===== src/rtl/arb_pkg.sv =====
// Shared constants and state encoding for the 32-way round-robin arbiter.
package arb_pkg;

   localparam int unsigned N_REQ = 32;
   localparam int unsigned IDX_W = 5;
   // Hold counter wide enough for the largest legal hold limit (255).
   localparam int unsigned CNT_W = 8;

   typedef enum logic {
      ST_IDLE  = 1'b0,
      ST_GRANT = 1'b1
   } state_t;

endpackage


===== src/rtl/rr_arbiter_32_if.sv =====
// Request/grant bundle between the requesters and the arbiter.
interface rr_arbiter_32_if;
   import arb_pkg::*;

   logic [N_REQ-1:0] req;
   logic [N_REQ-1:0] gnt;
   logic [IDX_W-1:0] gnt_idx;
   logic             gnt_valid;
   logic             timeout;

   modport master (
      output req,
      input  gnt,
      input  gnt_idx,
      input  gnt_valid,
      input  timeout
   );

   modport slave (
      input  req,
      output gnt,
      output gnt_idx,
      output gnt_valid,
      output timeout
   );

endinterface


===== src/rtl/encoder_32x5.sv =====
// One-hot to binary encoder; an all-zero input yields 31.
module encoder_32x5
   import arb_pkg::*;
(
   input  logic [N_REQ-1:0] onehot,
   output logic [IDX_W-1:0] idx
);

   // Lowest set bit wins; with no bit set the default index survives.
   always_comb begin
      idx = IDX_W'(N_REQ - 1);
      for (int i = int'(N_REQ) - 1; i >= 0; i--) begin
         if (onehot[i]) idx = IDX_W'(i);
      end
   end

endmodule


===== src/rtl/rr_arbiter_32.sv =====
// Round-robin arbiter for 32 requesters with a bounded hold time.
module rr_arbiter_32
   import arb_pkg::*;
#(
   parameter int unsigned MAX_HOLD = 16
)
(
   input  logic            clk,
   input  logic            rst_n,
   rr_arbiter_32_if.slave  bus
);

   state_t           state_q, state_d;
   logic [N_REQ-1:0] gnt_q, gnt_d;
   logic             valid_q, valid_d;
   logic             to_q, to_d;
   logic [IDX_W-1:0] ptr_q, ptr_d;
   logic [CNT_W-1:0] cnt_q, cnt_d;

   logic [IDX_W-1:0]   base;
   logic [2*N_REQ-1:0] dbl;
   logic [N_REQ-1:0]   rot;
   logic [IDX_W-1:0]   pick_off;
   logic [IDX_W-1:0]   winner;
   logic [IDX_W-1:0]   raw_idx;

   // Rotate so the slot after the last owner sits at bit 0, pick lowest, rotate back.
   always_comb begin
      base     = ptr_q + IDX_W'(1);
      dbl      = {bus.req, bus.req} >> base;
      rot      = dbl[N_REQ-1:0];
      pick_off = '0;
      for (int i = int'(N_REQ) - 1; i >= 0; i--) begin
         if (rot[i]) pick_off = IDX_W'(i);
      end
      winner = pick_off + base;
   end

   // Next-state and next-output decode.
   always_comb begin
      state_d = state_q;
      gnt_d   = gnt_q;
      valid_d = valid_q;
      to_d    = 1'b0;
      ptr_d   = ptr_q;
      cnt_d   = cnt_q;
      case (state_q)
         ST_IDLE: begin
            gnt_d   = '0;
            valid_d = 1'b0;
            cnt_d   = '0;
            if (|bus.req) begin
               state_d = ST_GRANT;
               gnt_d   = N_REQ'(1) << winner;
               valid_d = 1'b1;
               ptr_d   = winner;
               cnt_d   = CNT_W'(1);
            end
         end
         ST_GRANT: begin
            if (!bus.req[ptr_q]) begin
               // Owner let go; this wins over an expiring hold limit.
               state_d = ST_IDLE;
               gnt_d   = '0;
               valid_d = 1'b0;
               cnt_d   = '0;
            end else if (cnt_q == CNT_W'(MAX_HOLD)) begin
               state_d = ST_IDLE;
               gnt_d   = '0;
               valid_d = 1'b0;
               cnt_d   = '0;
               to_d    = 1'b1;
            end else begin
               cnt_d = cnt_q + CNT_W'(1);
            end
         end
         default: begin
            state_d = ST_IDLE;
            gnt_d   = '0;
            valid_d = 1'b0;
            cnt_d   = '0;
         end
      endcase
   end

   // State and output registers; pointer resets to 31 so the first search starts at bit 0.
   always_ff @(posedge clk or negedge rst_n) begin
      if (!rst_n) begin
         state_q <= ST_IDLE;
         gnt_q   <= '0;
         valid_q <= 1'b0;
         to_q    <= 1'b0;
         ptr_q   <= IDX_W'(N_REQ - 1);
         cnt_q   <= '0;
      end else begin
         state_q <= state_d;
         gnt_q   <= gnt_d;
         valid_q <= valid_d;
         to_q    <= to_d;
         ptr_q   <= ptr_d;
         cnt_q   <= cnt_d;
      end
   end

   encoder_32x5 u_gnt_enc (
      .onehot (gnt_q),
      .idx    (raw_idx)
   );

   // Encoder reports 31 when idle, so gate the index with the valid flag.
   assign bus.gnt       = gnt_q;
   assign bus.gnt_idx   = raw_idx & {IDX_W{valid_q}};
   assign bus.gnt_valid = valid_q;
   assign bus.timeout   = to_q;

endmodule


===== src/flat_wrapper.sv =====
// flat-port wrapper written by rule: the top's interface ports become plain ports
module rr_arbiter_32_flat import arb_pkg::*;
#(
   parameter int unsigned MAX_HOLD = 16
)
  (clk, rst_n, bus_req, bus_gnt, bus_gnt_idx, bus_gnt_valid, bus_timeout);
  rr_arbiter_32_if bus_i ();
  input  logic clk;
  input  logic rst_n;
  input wire logic [$bits(bus_i.req)-1:0] bus_req;
  output wire logic [$bits(bus_i.gnt)-1:0] bus_gnt;
  output wire logic [$bits(bus_i.gnt_idx)-1:0] bus_gnt_idx;
  output wire logic [$bits(bus_i.gnt_valid)-1:0] bus_gnt_valid;
  output wire logic [$bits(bus_i.timeout)-1:0] bus_timeout;
  assign bus_i.req = bus_req;
  assign bus_gnt = bus_i.gnt;
  assign bus_gnt_idx = bus_i.gnt_idx;
  assign bus_gnt_valid = bus_i.gnt_valid;
  assign bus_timeout = bus_i.timeout;
  rr_arbiter_32 #(.MAX_HOLD(MAX_HOLD)) u_core (.clk(clk), .rst_n(rst_n), .bus(bus_i));
endmodule

===== config.mk =====
export PLATFORM = ihp-sg13g2
export DESIGN_NAME = rr_arbiter_32_flat
export DESIGN_NICKNAME = d
export VERILOG_FILES = /design/src/rtl/arb_pkg.sv /design/src/rtl/rr_arbiter_32_if.sv /design/src/rtl/encoder_32x5.sv /design/src/rtl/rr_arbiter_32.sv /design/src/flat_wrapper.sv
export SDC_FILE = /design/constraint.sdc
export NUM_CORES = 1
export LEC_CHECK = 0
export CAP_MARGIN = 20
export CORE_AREA = 18 18 161 150
export CTS_CLUSTER_SIZE = 5
export DETAILED_ROUTE_END_ITERATION = 8
export DIE_AREA = 0 0 179 168
export DONT_BUFFER_PORTS = 1
export PLACE_DENSITY = 0.78
export SLEW_MARGIN = 20
export SYNTH_ARGS = -nofsm -noshare
export SYNTH_HDL_FRONTEND = slang
export SYNTH_SLANG_ARGS = --single-unit

===== constraint.sdc =====
create_clock -name clk -period 3.8 [get_ports clk]
set_clock_uncertainty 0.2 [all_clocks]
set_input_delay 0.57 -clock clk [delete_from_list [all_inputs] [get_ports clk]]
set_output_delay 0.57 -clock clk [all_outputs]
set_load 0.02 [all_outputs]

==> PnR_summary.wiki, run 1 <==
{| class="wikitable"
! Metric !! Value
|-
| Run status || completed
|-
| Number of buffers inserted by port buffering || 0
|-
| Ports || 73
|-
| # fillers || 919
|-
| Row cnt || 34
|-
| Detailed-route DRC error count || 0
|-
| Post-layout nets || 775
|-
| Utilization after layout || 0.631
|-
| Number of distinct library cell variants in the gate-level netlist after synthesis || 35
|-
| Std-Cell Core Area || approximately 0.018 sq mm
|-
| Die Span X || 179 microns
|-
| Post-synth top cells || 84 x mux4_1, 68 x o21ai_1, 58 x nand2_1, 48 x dfrbpq_1, 48 x nor2_1
|-
| Crit Path Max Fanout || 8
|-
| Number of cell instances on the worst register-to-register path || 18
|-
| CTS Root Buffer Type || buf_8
|-
| Max-cap viol count || 0
|-
| Gpl congestion || between 0.5 and 0.6
|-
| Largest net degree at the start of global routing || 49
|-
| Overflow left after global routing || 0
|-
| Vias per cell || 8.24
|-
| Proportion of synthesized chip area in sequential cells || 0.201
|-
| Wire length per cell || 36.5 microns
|-
| CTS Hold Buffers Added || 0
|-
| Flop and latch count out of synthesis || between 40 and 50
|-
| H-tree lvl count || 3
|-
| Proportion of netlist area held by the largest area contributor || 0.274
|-
| Unrepaired setup endpoints after global routing || false
|-
| Hold-critical path depth || 2
|-
| Category of the most critical setup path || register to register
|-
| Post-synthesis cell type with the largest combined area || mux4_1
|-
| TritonCTS buffer count || 9
|-
| Initial antenna violation count || 0
|-
| DR vias || just over 6000
|-
| Well tap count || 0
|-
| CP max-delay cell || mux4_1
|-
| HP Class || register to register
|-
| First drt pass iteration count || 5
|-
| Half-perimeter wire length of the detailed placement result || 21300 microns
|-
| Dominant delay contributor by cell family on the critical path || simple AND/OR/NAND/NOR gates
|-
| Most Frequent Cell on Critical Path || buf_1
|-
| Clock tree from TritonCTS || done
|-
| Worst path required time || 3.63 ns
|-
| Worst slew pin tran || between 0.3 and 0.4 ns
|-
| Number of failing setup endpoints in the final timing report || 0
|-
| Combined area of the multi-input logic cells || about 0.008 sq mm
|-
| Number of warnings reported in the yosys synthesis log || 1
|-
| Startpoint type of the worst setup path || register
|-
| Syn Nets || 748
|-
| Clock slew at the register clock pins of the worst setup and hold paths || 0.03 ns
|-
| Wire length of the first global-routing pass || 41600 microns
|-
| Area added between synthesis and finish || -1.15%
|-
| CP peak stage delay || 0.35 ns
|-
| Number of clock sinks || 48
|-
| Upper clock frequency limit || 0.279 GHz
|-
| Critical Path End Type || register
|-
| Cell types with the largest area share after synthesis || mux4_1 27%, dfrbpq_1 20%, mux2_1 6.8%, o21ai_1 5.3%, nand2_1 3.6%
|-
| Post-synthesis instance area || 0.0117 sq mm
|-
| Avg Cell Area, Syn || 16.4 sq um
|-
| Final TNS setup || 0 ns
|-
| Buffers from clock root to sink, at most || 2
|-
| Number of global-route vias before repair || 5901
|-
| Remaining antenna violation count || 0
|-
| Ratio of cells with drive above 1 in the final layout || 0.0609
|-
| Buffers plus inverters on the worst setup path || 6
|-
| Fraction of the cycle the final worst path needs || 0.942
|-
| Worst path depth || 18
|-
| Shortest clock period the worst path allows after layout || around 3.6 ns
|-
| Arrival time at the worst endpoint || 3.41 ns
|-
| Initial Util || 0.639
|-
| Starting DRT DRC Count || just over 600
|-
| Cell-by-cell trace of the critical path || buf_4, buf_4, buf_2, mux4_1, buf_1, mux4_1, or3_1, a221oi_1, and4_1, o21ai_1, and2_1, nor2_1, a221oi_1, buf_1, nand3_1, buf_1, nand3_1, o21ai_1
|-
| Wire length after detailed routing || roughly 27000 microns
|-
| Instance count of the mapped netlist || 714
|-
| Max-fanout violation count || 0
|-
| Sequential cell area || 0.00236 sq mm
|-
| Normalized max-slew margin || 0.866
|-
| Most frequently used flop master after synthesis || dfrbpq_1
|-
| Diode insertion count for antenna repair || 0
|-
| Final Hold Fails || 0
|-
| Insertion delay of the later-clocked pin in the worst-skew pair || 0.17 ns
|-
| Die height || 168 microns
|-
| Die Area || 0.0301 sq mm
|-
| Most repeated cell in the gate-level netlist after synthesis || mux4_1
|-
| Global-route total usage across every layer || 0.118
|-
| Max-slew violation count || 0
|}
cell type report:
cell class,count,share of cell area
multi-input cells,538,0.686
inverters,47,0.0221
clock buffers,9,0.0184
repair buffers,97,0.0701
flip-flops and latches,48,0.204
through the flow:
step | hold WS [ns] | instances | area, sq um | setup WS, ns
floorplan | 0.107 | 714 | 11700 | 0.790
global placement | 0.124 | 706 | 11100 | 0.226
detailed placement | 0.124 | 706 | 11100 | 0.130
CTS | 0.140 | 715 | 11300 | 0.103
global route | 0.160 | 739 | 11600 | 0.0260
finish | 0.141 | 739 | 11600 | 0.222
tightest hold or removal path, stage by stage (launching register included):
cell and delay (ns):
dfrbpq_1 0.18, xor2_1 0.09, nor2_1 0.04
what timing repair did:
item / 4_1_cts / 5_1_grt
setup buffers: 0 / 24
hold endpoints to repair: 0 / 0
resized for setup: 0 / 9
endpoints found under the setup margin: 0 / 33
metal layers:
layer	track usage	routed length [microns]
Metal5	0.00131	204
Metal4	0.00412	2040
Metal3	0.191	12200
Metal2	0.283	12500
final timing paths:
| kind | from | endpoint | slack [ns] |
|---|---|---|---|
| worst max register to register | u_core.ptr_q[0]$_DFFE_PN1P_ | u_core.bus.gnt[24]$_DFFE_PN0P_ | 0.22 |
| worst max-delay path | u_core.ptr_q[0]$_DFFE_PN1P_ | u_core.bus.gnt[24]$_DFFE_PN0P_ | 0.22 |
| max in group asynchronous | rst_n | u_core.cnt_q[4]$_DFF_PN0_ | 3.05 |
| worst min-delay path | u_core.cnt_q[7]$_DFF_PN0_ | u_core.cnt_q[7]$_DFF_PN0_ | 0.14 |
| min in group asynchronous | rst_n | u_core.bus.gnt[9]$_DFFE_PN0P_ | 0.30 |
| worst min register to register | u_core.cnt_q[7]$_DFF_PN0_ | u_core.cnt_q[7]$_DFF_PN0_ | 0.14 |
sequential cells by signal (all words and copies together) (netlist names):
signal / count
u_core.bus.timeout: 1
u_core.bus.gnt: 32
u_core.cnt_q: 8
u_core.state_q: 1
u_core.ptr_q: 5
u_core.bus.gnt_valid: 1
kinds of logic (layout without fill, tap and decap cells):
family,after synthesis,count (layout),share of synthesized area
simple gates,270,270,0.208
xor+xnor,21,21,0.0261
buf+inv,128,153,0.122
mux,128,128,0.342
flops,48,48,0.201
compound gates,119,119,0.101
layout by cell type, fill, tap and decap left out, types with 4 or more instances in the layout:
| cell type | instances |
|---|---|
| or3_1 | 7 |
| nor2_1 | 48 |
| xnor2_1 | 16 |
| nand2b_1 | 18 |
| buf_8 | 11 |
| nor4_1 | 14 |
| or4_1 | 5 |
| dfrbpq_1 | 46 |
| xor2_1 | 5 |
| nand4_1 | 6 |
| buf_2 | 21 |
| inv_1 | 47 |
| a221oi_1 | 11 |
| mux4_1 | 84 |
| o21ai_1 | 68 |
| a21oi_1 | 25 |
| nor3_1 | 38 |
| buf_4 | 5 |
| a22oi_1 | 5 |
| and3_1 | 8 |
| nand3_1 | 20 |
| or2_1 | 26 |
| mux2_1 | 44 |
| buf_1 | 69 |
| nand3b_1 | 4 |
| nor2b_1 | 9 |
| a21o_1 | 9 |
| nand2_1 | 58 |
Power of run 1 is left out: the tool's default activity adds up to more than one toggle a clock period on the data nets, which glitch-free logic cannot reach.
==> run 2: changes to the inputs <==
SKIP_LAST_GASP = 1   (was not set)
clock period = 3.5 ns   (was 3.8 ns; I/O delays follow)
==> PnR_summary.wiki, run 2 (synthesis gave the netlist of run 1 again) <==
{| class="wikitable"
! Metric !! Value
|-
| Launch point of the worst reg-to-reg path || u_core.ptr_q[0]$_DFFE_PN1P_
|-
| Wire length per cell || 35.6 microns (-2.6%)
|-
| Sequential cell area || 0.00235 sq mm (-0.15%)
|-
| Wire length of the first global-routing pass || 42700 microns (+2.6%)
|-
| Remaining antenna violation count || 0 (unchanged)
|-
| CP peak stage delay || 0.40 ns (+0.05 ns)
|-
| Setup slack of the worst register-to-register path || 0.12 ns (-0.11 ns)
|-
| Commonest non-fill, non-tap cell in the layout || buf_1
|-
| Vias per cell || 8.11 (-1.5%)
|-
| Most Frequent Cell on Critical Path || buf_1
|-
| Worst slew pin tran || 0.327 ns (-0.00906 ns)
|-
| H-tree lvl count || 3 (unchanged)
|-
| Post-layout nets || 836 (+7.9%)
|-
| Overflow left after global routing || 0 (unchanged)
|-
| Max-fanout violation count || 0 (unchanged)
|-
| CP max-delay cell || mux4_1
|-
| Pre-CTS WS || 0.0942 ns (-0.0355 ns)
|-
| Max-slew violation count || 0 (unchanged)
|-
| Initial antenna violation count || 0 (unchanged)
|-
| Dominant delay contributor by cell family on the critical path || simple AND/OR/NAND/NOR gates
|-
| Well tap count || 0 (unchanged)
|-
| Number of global-route vias before repair || 5960 (+1.0%)
|-
| Number of clock sinks || 48 (unchanged)
|-
| Combined area of the multi-input logic cells || 0.00793 sq mm (about the same)
|-
| Starting DRT DRC Count || 656 (+8.4%)
|-
| Row cnt || 34 (unchanged)
|-
| Worst flop-to-flop path endpoint || u_core.bus.gnt[27]$_DFFE_PN0P_
|-
| Startpoint type of the worst setup path || register
|-
| Final Hold Fails || 0 (unchanged)
|-
| Wire length after detailed routing || 28400 microns (+5.5%)
|-
| Std-Cell Core Area || 0.0183 sq mm (unchanged)
|-
| Category of the most critical setup path || register to register
|-
| Startpoint of the worst hold path || u_core.cnt_q[6]$_DFF_PN0_
|-
| Critical Path End Type || register
|-
| Fraction of the cycle the final worst path needs || 0.967 (+0.0253)
|-
| Max-cap viol count || 0 (unchanged)
|-
| Detailed-route DRC error count || 0 (unchanged)
|-
| Buffers from clock root to sink, at most || 2 (unchanged)
|-
| Shortest clock period the worst path allows after layout || 3.38 ns (-0.194 ns)
|-
| Routed wl Metal4 || 2680 microns (+31%)
|-
| Max reg flops || 32 (unchanged)
|-
| Diode insertion count for antenna repair || 0 (unchanged)
|-
| TritonCTS buffer count || 9 (unchanged)
|-
| Number of failing setup endpoints in the final timing report || 0 (unchanged)
|-
| Ratio of cells with drive above 1 in the final layout || 0.0863 (+0.0254)
|-
| Final worst-path setup slack || 0.116 ns (-0.106 ns)
|-
| Hold-critical path depth || 2 (unchanged)
|-
| Clock tree from TritonCTS || done
|-
| DR vias || 6488 (+6.6%)
|-
| Most frequent cells in the layout || 105 x buf_1, 84 x mux4_1, 68 x o21ai_1
|-
| Buffers plus inverters on the worst setup path || 6 (unchanged)
|-
| Normalized max-slew margin || 0.870 (+0.00362)
|-
| Cell-by-cell trace of the critical path || buf_2, buf_1, mux4_1, mux4_1, or3_1, a221oi_1, and4_1, o21ai_1, buf_1, buf_1, nand3_1, buf_1, a21oi_1, or4_1, buf_1, a21oi_1, nand3_1, o21ai_1
|-
| Ports || 73 (unchanged)
|-
| HP Class || register to register
|-
| Upper clock frequency limit || 0.296 GHz (+5.7%)
|-
| First drt pass iteration count || 4 (-1)
|-
| CTS Root Buffer Type || buf_8
|-
| Endpoint with the worst hold slack || u_core.cnt_q[6]$_DFF_PN0_
|-
| Insertion delay of the later-clocked pin in the worst-skew pair || 0.17 ns (about the same)
|-
| Largest net degree at the start of global routing || 49 (unchanged)
|-
| Die Area || 0.0301 sq mm (unchanged)
|-
| Run status || completed
|-
| Number of buffers inserted by port buffering || 0 (unchanged)
|-
| Gpl congestion || 0.589 (+1.3%)
|-
| Die Span X || 179 microns (unchanged)
|-
| Metal3 WL post-DR || 13000 microns (+6.4%)
|-
| Half-perimeter wire length of the detailed placement result || 22400 microns (+5.1%)
|-
| Clock slew at the register clock pins of the worst setup and hold paths || 0.03 ns (about the same)
|-
| Number of cell instances on the worst register-to-register path || 18 (unchanged)
|-
| Global-route total usage across every layer || 0.122 (+0.00410)
|-
| # fillers || 831 (-9.6%)
|-
| Crit Path Max Fanout || 7 (-1)
|-
| CTS Hold Buffers Added || 0 (unchanged)
|-
| Routed length on Metal2 || 12700 microns (+1.7%)
|-
| Initial Util || 0.639 (unchanged)
|-
| Arrival time at the worst endpoint || 3.21 ns (-0.20 ns)
|-
| Die height || 168 microns (unchanged)
|-
| Worst path required time || 3.33 ns (-0.30 ns)
|-
| Area added between synthesis and finish || 5.44%
|}
==> run 2: changes by cell type in the layout (fill, tap and decap cells not counted), sizes merged <==
cell	delta
buf	+61
==> run 2: worst min-delay path, cell delays in order, from the launching register on <==
cell      delay, ns
dfrbpq_1       0.19
xor2_1         0.09
nor2_1         0.03
==> run 2: repair_timing <==
item / in CTS / in global routing
setup endpoints to repair: 0 / 33
gates resized for setup: 0 / 14
setup buffers: 0 / 41
==> run 2: final cells by class <==
cell class / instances / area share
multi-input cells: 538 / 0.643
repair buffers: 158 / 0.129
inverters: 47 / 0.0207
flip-flops and latches: 48 / 0.191
clock buffers: 9 / 0.0172
==> run 2: worst max-delay path by stage <==
stage               depth (start not counted)                   startpoint  slack [ns]                             end
floorplan                                  15                  bus_req[18]        0.53   u_core.bus.gnt[1]$_DFFE_PN0P_
global placement                           18  u_core.ptr_q[0]$_DFFE_PN1P_        0.22   u_core.bus.gnt[8]$_DFFE_PN0P_
detailed placement                         16  u_core.ptr_q[1]$_DFFE_PN1P_        0.09   u_core.bus.gnt[1]$_DFFE_PN0P_
CTS                                        16  u_core.ptr_q[1]$_DFFE_PN1P_        0.09  u_core.bus.gnt[17]$_DFFE_PN0P_
global route                               18  u_core.ptr_q[0]$_DFFE_PN1P_       -0.03  u_core.bus.gnt[23]$_DFFE_PN0P_
finish                                     18  u_core.ptr_q[0]$_DFFE_PN1P_        0.12  u_core.bus.gnt[27]$_DFFE_PN0P_
==> run 2: routing by layer <==
layer	up-vias	GRT usage	share of wire
Metal1	2919	-	-
Metal2	3078	0.291	0.45
Metal3	485	0.199	0.46
Metal4	6	0.00633	0.094
Metal5	-	0	0.0013
==> run 2: through the flow <==
| step | instance area (sq um) | hold slack, ns | setup TNS (ns) | instances | util |
|---|---|---|---|---|---|
| floorplan | 11700 | 0.107 | 0 | 714 | - |
| global placement | 11700 | 0.121 | 0 | 750 | 0.640 |
| detailed placement | 11700 | 0.132 | 0 | 750 | 0.640 |
| CTS | 11900 | 0.143 | 0 | 759 | 0.651 |
| global route | 12300 | 0.160 | -0.202 | 800 | 0.673 |
| finish | 12300 | 0.145 | 0 | 800 | 0.673 |
Power of run 2 is left out for the same reason.
==> run 3: changes to the inputs <==
MAX_ROUTING_LAYER = Metal4   (was not set)
SKIP_LAST_GASP = not set   (was 1)
==> PnR_summary.wiki, run 3 (synthesis gave the netlist of run 1 again) <==
{| class="wikitable"
! Metric !! Value
|-
| Arrival time at the worst endpoint || 3.22 ns (about the same)
|-
| Most frequent cells in the layout || 107 x buf_1, 84 x mux4_1, 68 x o21ai_1
|-
| Normalized max-slew margin || 0.867 (-0.00278)
|-
| Number of clock sinks || 48 (unchanged)
|-
| Die height || 168 microns (unchanged)
|-
| Crit Path Max Fanout || 8 (+1)
|-
| # fillers || 825 (-0.72%)
|-
| Initial Util || 0.639 (unchanged)
|-
| Wire length after detailed routing || 28800 microns (+1.1%)
|-
| Cell-by-cell trace of the critical path || buf_2, buf_4, mux4_1, buf_1, inv_1, mux4_1, mux2_1, nand4_1, a21o_1, a221oi_1, buf_1, a21oi_1, buf_1, a221oi_1, a22oi_1, xor2_1, buf_8, buf_8, o21ai_1
|-
| TritonCTS buffer count || 9 (unchanged)
|-
| Wire length of the first global-routing pass || 42700 microns (+0.14%)
|-
| Vias per cell || 8.12 (about the same)
|-
| Wire length per cell || 35.8 microns (+0.82%)
|-
| Die Area || 0.0301 sq mm (unchanged)
|-
| Max-fanout violation count || 0 (unchanged)
|-
| CTS Hold Buffers Added || 0 (unchanged)
|-
| Half-perimeter wire length of the detailed placement result || 22400 microns (unchanged)
|-
| CTS Root Buffer Type || buf_8
|-
| Upper clock frequency limit || 0.296 GHz (about the same)
|-
| First drt pass iteration count || 5 (+1)
|-
| Clock slew at the register clock pins of the worst setup and hold paths || 0.03 ns (about the same)
|-
| Max-slew violation count || 0 (unchanged)
|-
| Max reg flops || 32 (unchanged)
|-
| Gpl congestion || 0.739 (+26%)
|-
| Global-route total usage across every layer || 0.168 (+0.0463)
|-
| Buffers from clock root to sink, at most || 2 (unchanged)
|-
| Worst path required time || 3.33 ns (about the same)
|-
| Ports || 73 (unchanged)
|-
| Clock tree from TritonCTS || done
|-
| Largest net degree at the start of global routing || 49 (unchanged)
|-
| Commonest non-fill, non-tap cell in the layout || buf_1
|-
| Category of the most critical setup path || register to register
|-
| Pre-CTS WS || 0.0942 ns (unchanged)
|-
| Shortest clock period the worst path allows after layout || 3.38 ns (-0.000329 ns)
|-
| Final Hold Fails || 0 (unchanged)
|-
| Worst slew pin tran || 0.334 ns (+0.00698 ns)
|-
| Well tap count || 0 (unchanged)
|-
| HP Class || register to register
|-
| Row cnt || 34 (unchanged)
|-
| Buffers plus inverters on the worst setup path || 8 (+2)
|-
| Ratio of cells with drive above 1 in the final layout || 0.0860 (-0.000215)
|-
| Dominant delay contributor by cell family on the critical path || buffers and inverters
|-
| Die Span X || 179 microns (unchanged)
|-
| Remaining antenna violation count || 0 (unchanged)
|-
| Fraction of the cycle the final worst path needs || 0.967 (about the same)
|-
| Diode insertion count for antenna repair || 0 (unchanged)
|-
| CP peak stage delay || 0.30 ns (-0.10 ns)
|-
| Utilization after layout || 0.674 (+0.000792)
|-
| Run status || completed
|-
| Unrepaired setup endpoints after global routing || true
|-
| Insertion delay of the later-clocked pin in the worst-skew pair || 0.18 ns (about the same)
|-
| DR vias || 6510 (+0.34%)
|-
| Startpoint type of the worst setup path || register
|-
| Number of global-route vias before repair || 6021 (+1.0%)
|-
| Most Frequent Cell on Critical Path || buf_1
|-
| CP max-delay cell || mux4_1
|-
| Final TNS setup || 0 ns (unchanged)
|-
| Initial antenna violation count || 0 (unchanged)
|-
| Max-cap viol count || 0 (unchanged)
|-
| Number of failing setup endpoints in the final timing report || 0 (unchanged)
|-
| Detailed-route DRC error count || 0 (unchanged)
|-
| Starting DRT DRC Count || 671 (+2.3%)
|-
| Area added between synthesis and finish || 5.57%
|-
| Post-layout nets || 838 (+0.24%)
|-
| Number of buffers inserted by port buffering || 0 (unchanged)
|-
| Std-Cell Core Area || 0.0183 sq mm (unchanged)
|-
| Overflow left after global routing || 0 (unchanged)
|-
| H-tree lvl count || 3 (unchanged)
|-
| Critical Path End Type || register
|-
| Final worst-path setup slack || 0.116 ns (+0.000329 ns)
|}
## run 3: final timing paths
check / startpoint / endpoint / slack [ns] / cells past startpoint
min in group asynchronous: rst_n / u_core.bus.gnt[8]$_DFFE_PN0P_ / 0.25 / 0
min: u_core.cnt_q[6]$_DFF_PN0_ / u_core.cnt_q[6]$_DFF_PN0_ / 0.15 / 2
max reg2reg: u_core.ptr_q[0]$_DFFE_PN1P_ / u_core.bus.gnt[8]$_DFFE_PN0P_ / 0.12 / 19
max in group asynchronous: rst_n / u_core.cnt_q[2]$_DFF_PN0_ / 2.82 / 0
min reg2reg: u_core.cnt_q[6]$_DFF_PN0_ / u_core.cnt_q[6]$_DFF_PN0_ / 0.15 / 2
max: u_core.ptr_q[0]$_DFFE_PN1P_ / u_core.bus.gnt[8]$_DFFE_PN0P_ / 0.12 / 19
## run 3: cell type report
type                            instances  area [sq um]  area share
Multi-Input combinational cell        538          7930       0.642
Sequential cell                        48          2350       0.190
Timing Repair Buffer                  160          1600       0.130
Inverter                               47           256      0.0207
Clock buffer                            9           212      0.0172
## run 3: metal layers
layer | GRT usage | routed length [microns]
Metal5 | - | 0
Metal4 | 0.00825 | 2860
Metal3 | 0.198 | 13000
Metal2 | 0.290 | 12900
## run 3: worst register-to-register path, stage by stage (launching register included)
cell and delay [ns]:
dfrbpq_1 0.20, buf_2 0.13, buf_4 0.17, mux4_1 0.31
buf_1 0.17, inv_1 0.13, mux4_1 0.19, mux2_1 0.14
nand4_1 0.16, a21o_1 0.15, a221oi_1 0.20, buf_1 0.12
a21oi_1 0.09, buf_1 0.09, a221oi_1 0.15, a22oi_1 0.17
xor2_1 0.16, buf_8 0.12, buf_8 0.09, o21ai_1 0.10
## run 3: through the flow
stage | hold WS (ns) | cell area (sq um) | std cells
global route | 0.160 | 12400 | 802
global placement | 0.121 | 11700 | 750
CTS | 0.143 | 11900 | 759
finish | 0.145 | 12400 | 802
floorplan | 0.107 | 11700 | 714
detailed placement | 0.132 | 11700 | 750
## run 3: what timing repair did
action,in CTS,in global routing
hold endpoints to repair,0,0
gates resized for setup,0,13
setup buffers,0,43
setup endpoints to repair,0,33
Power of run 3 is left out for the same reason.
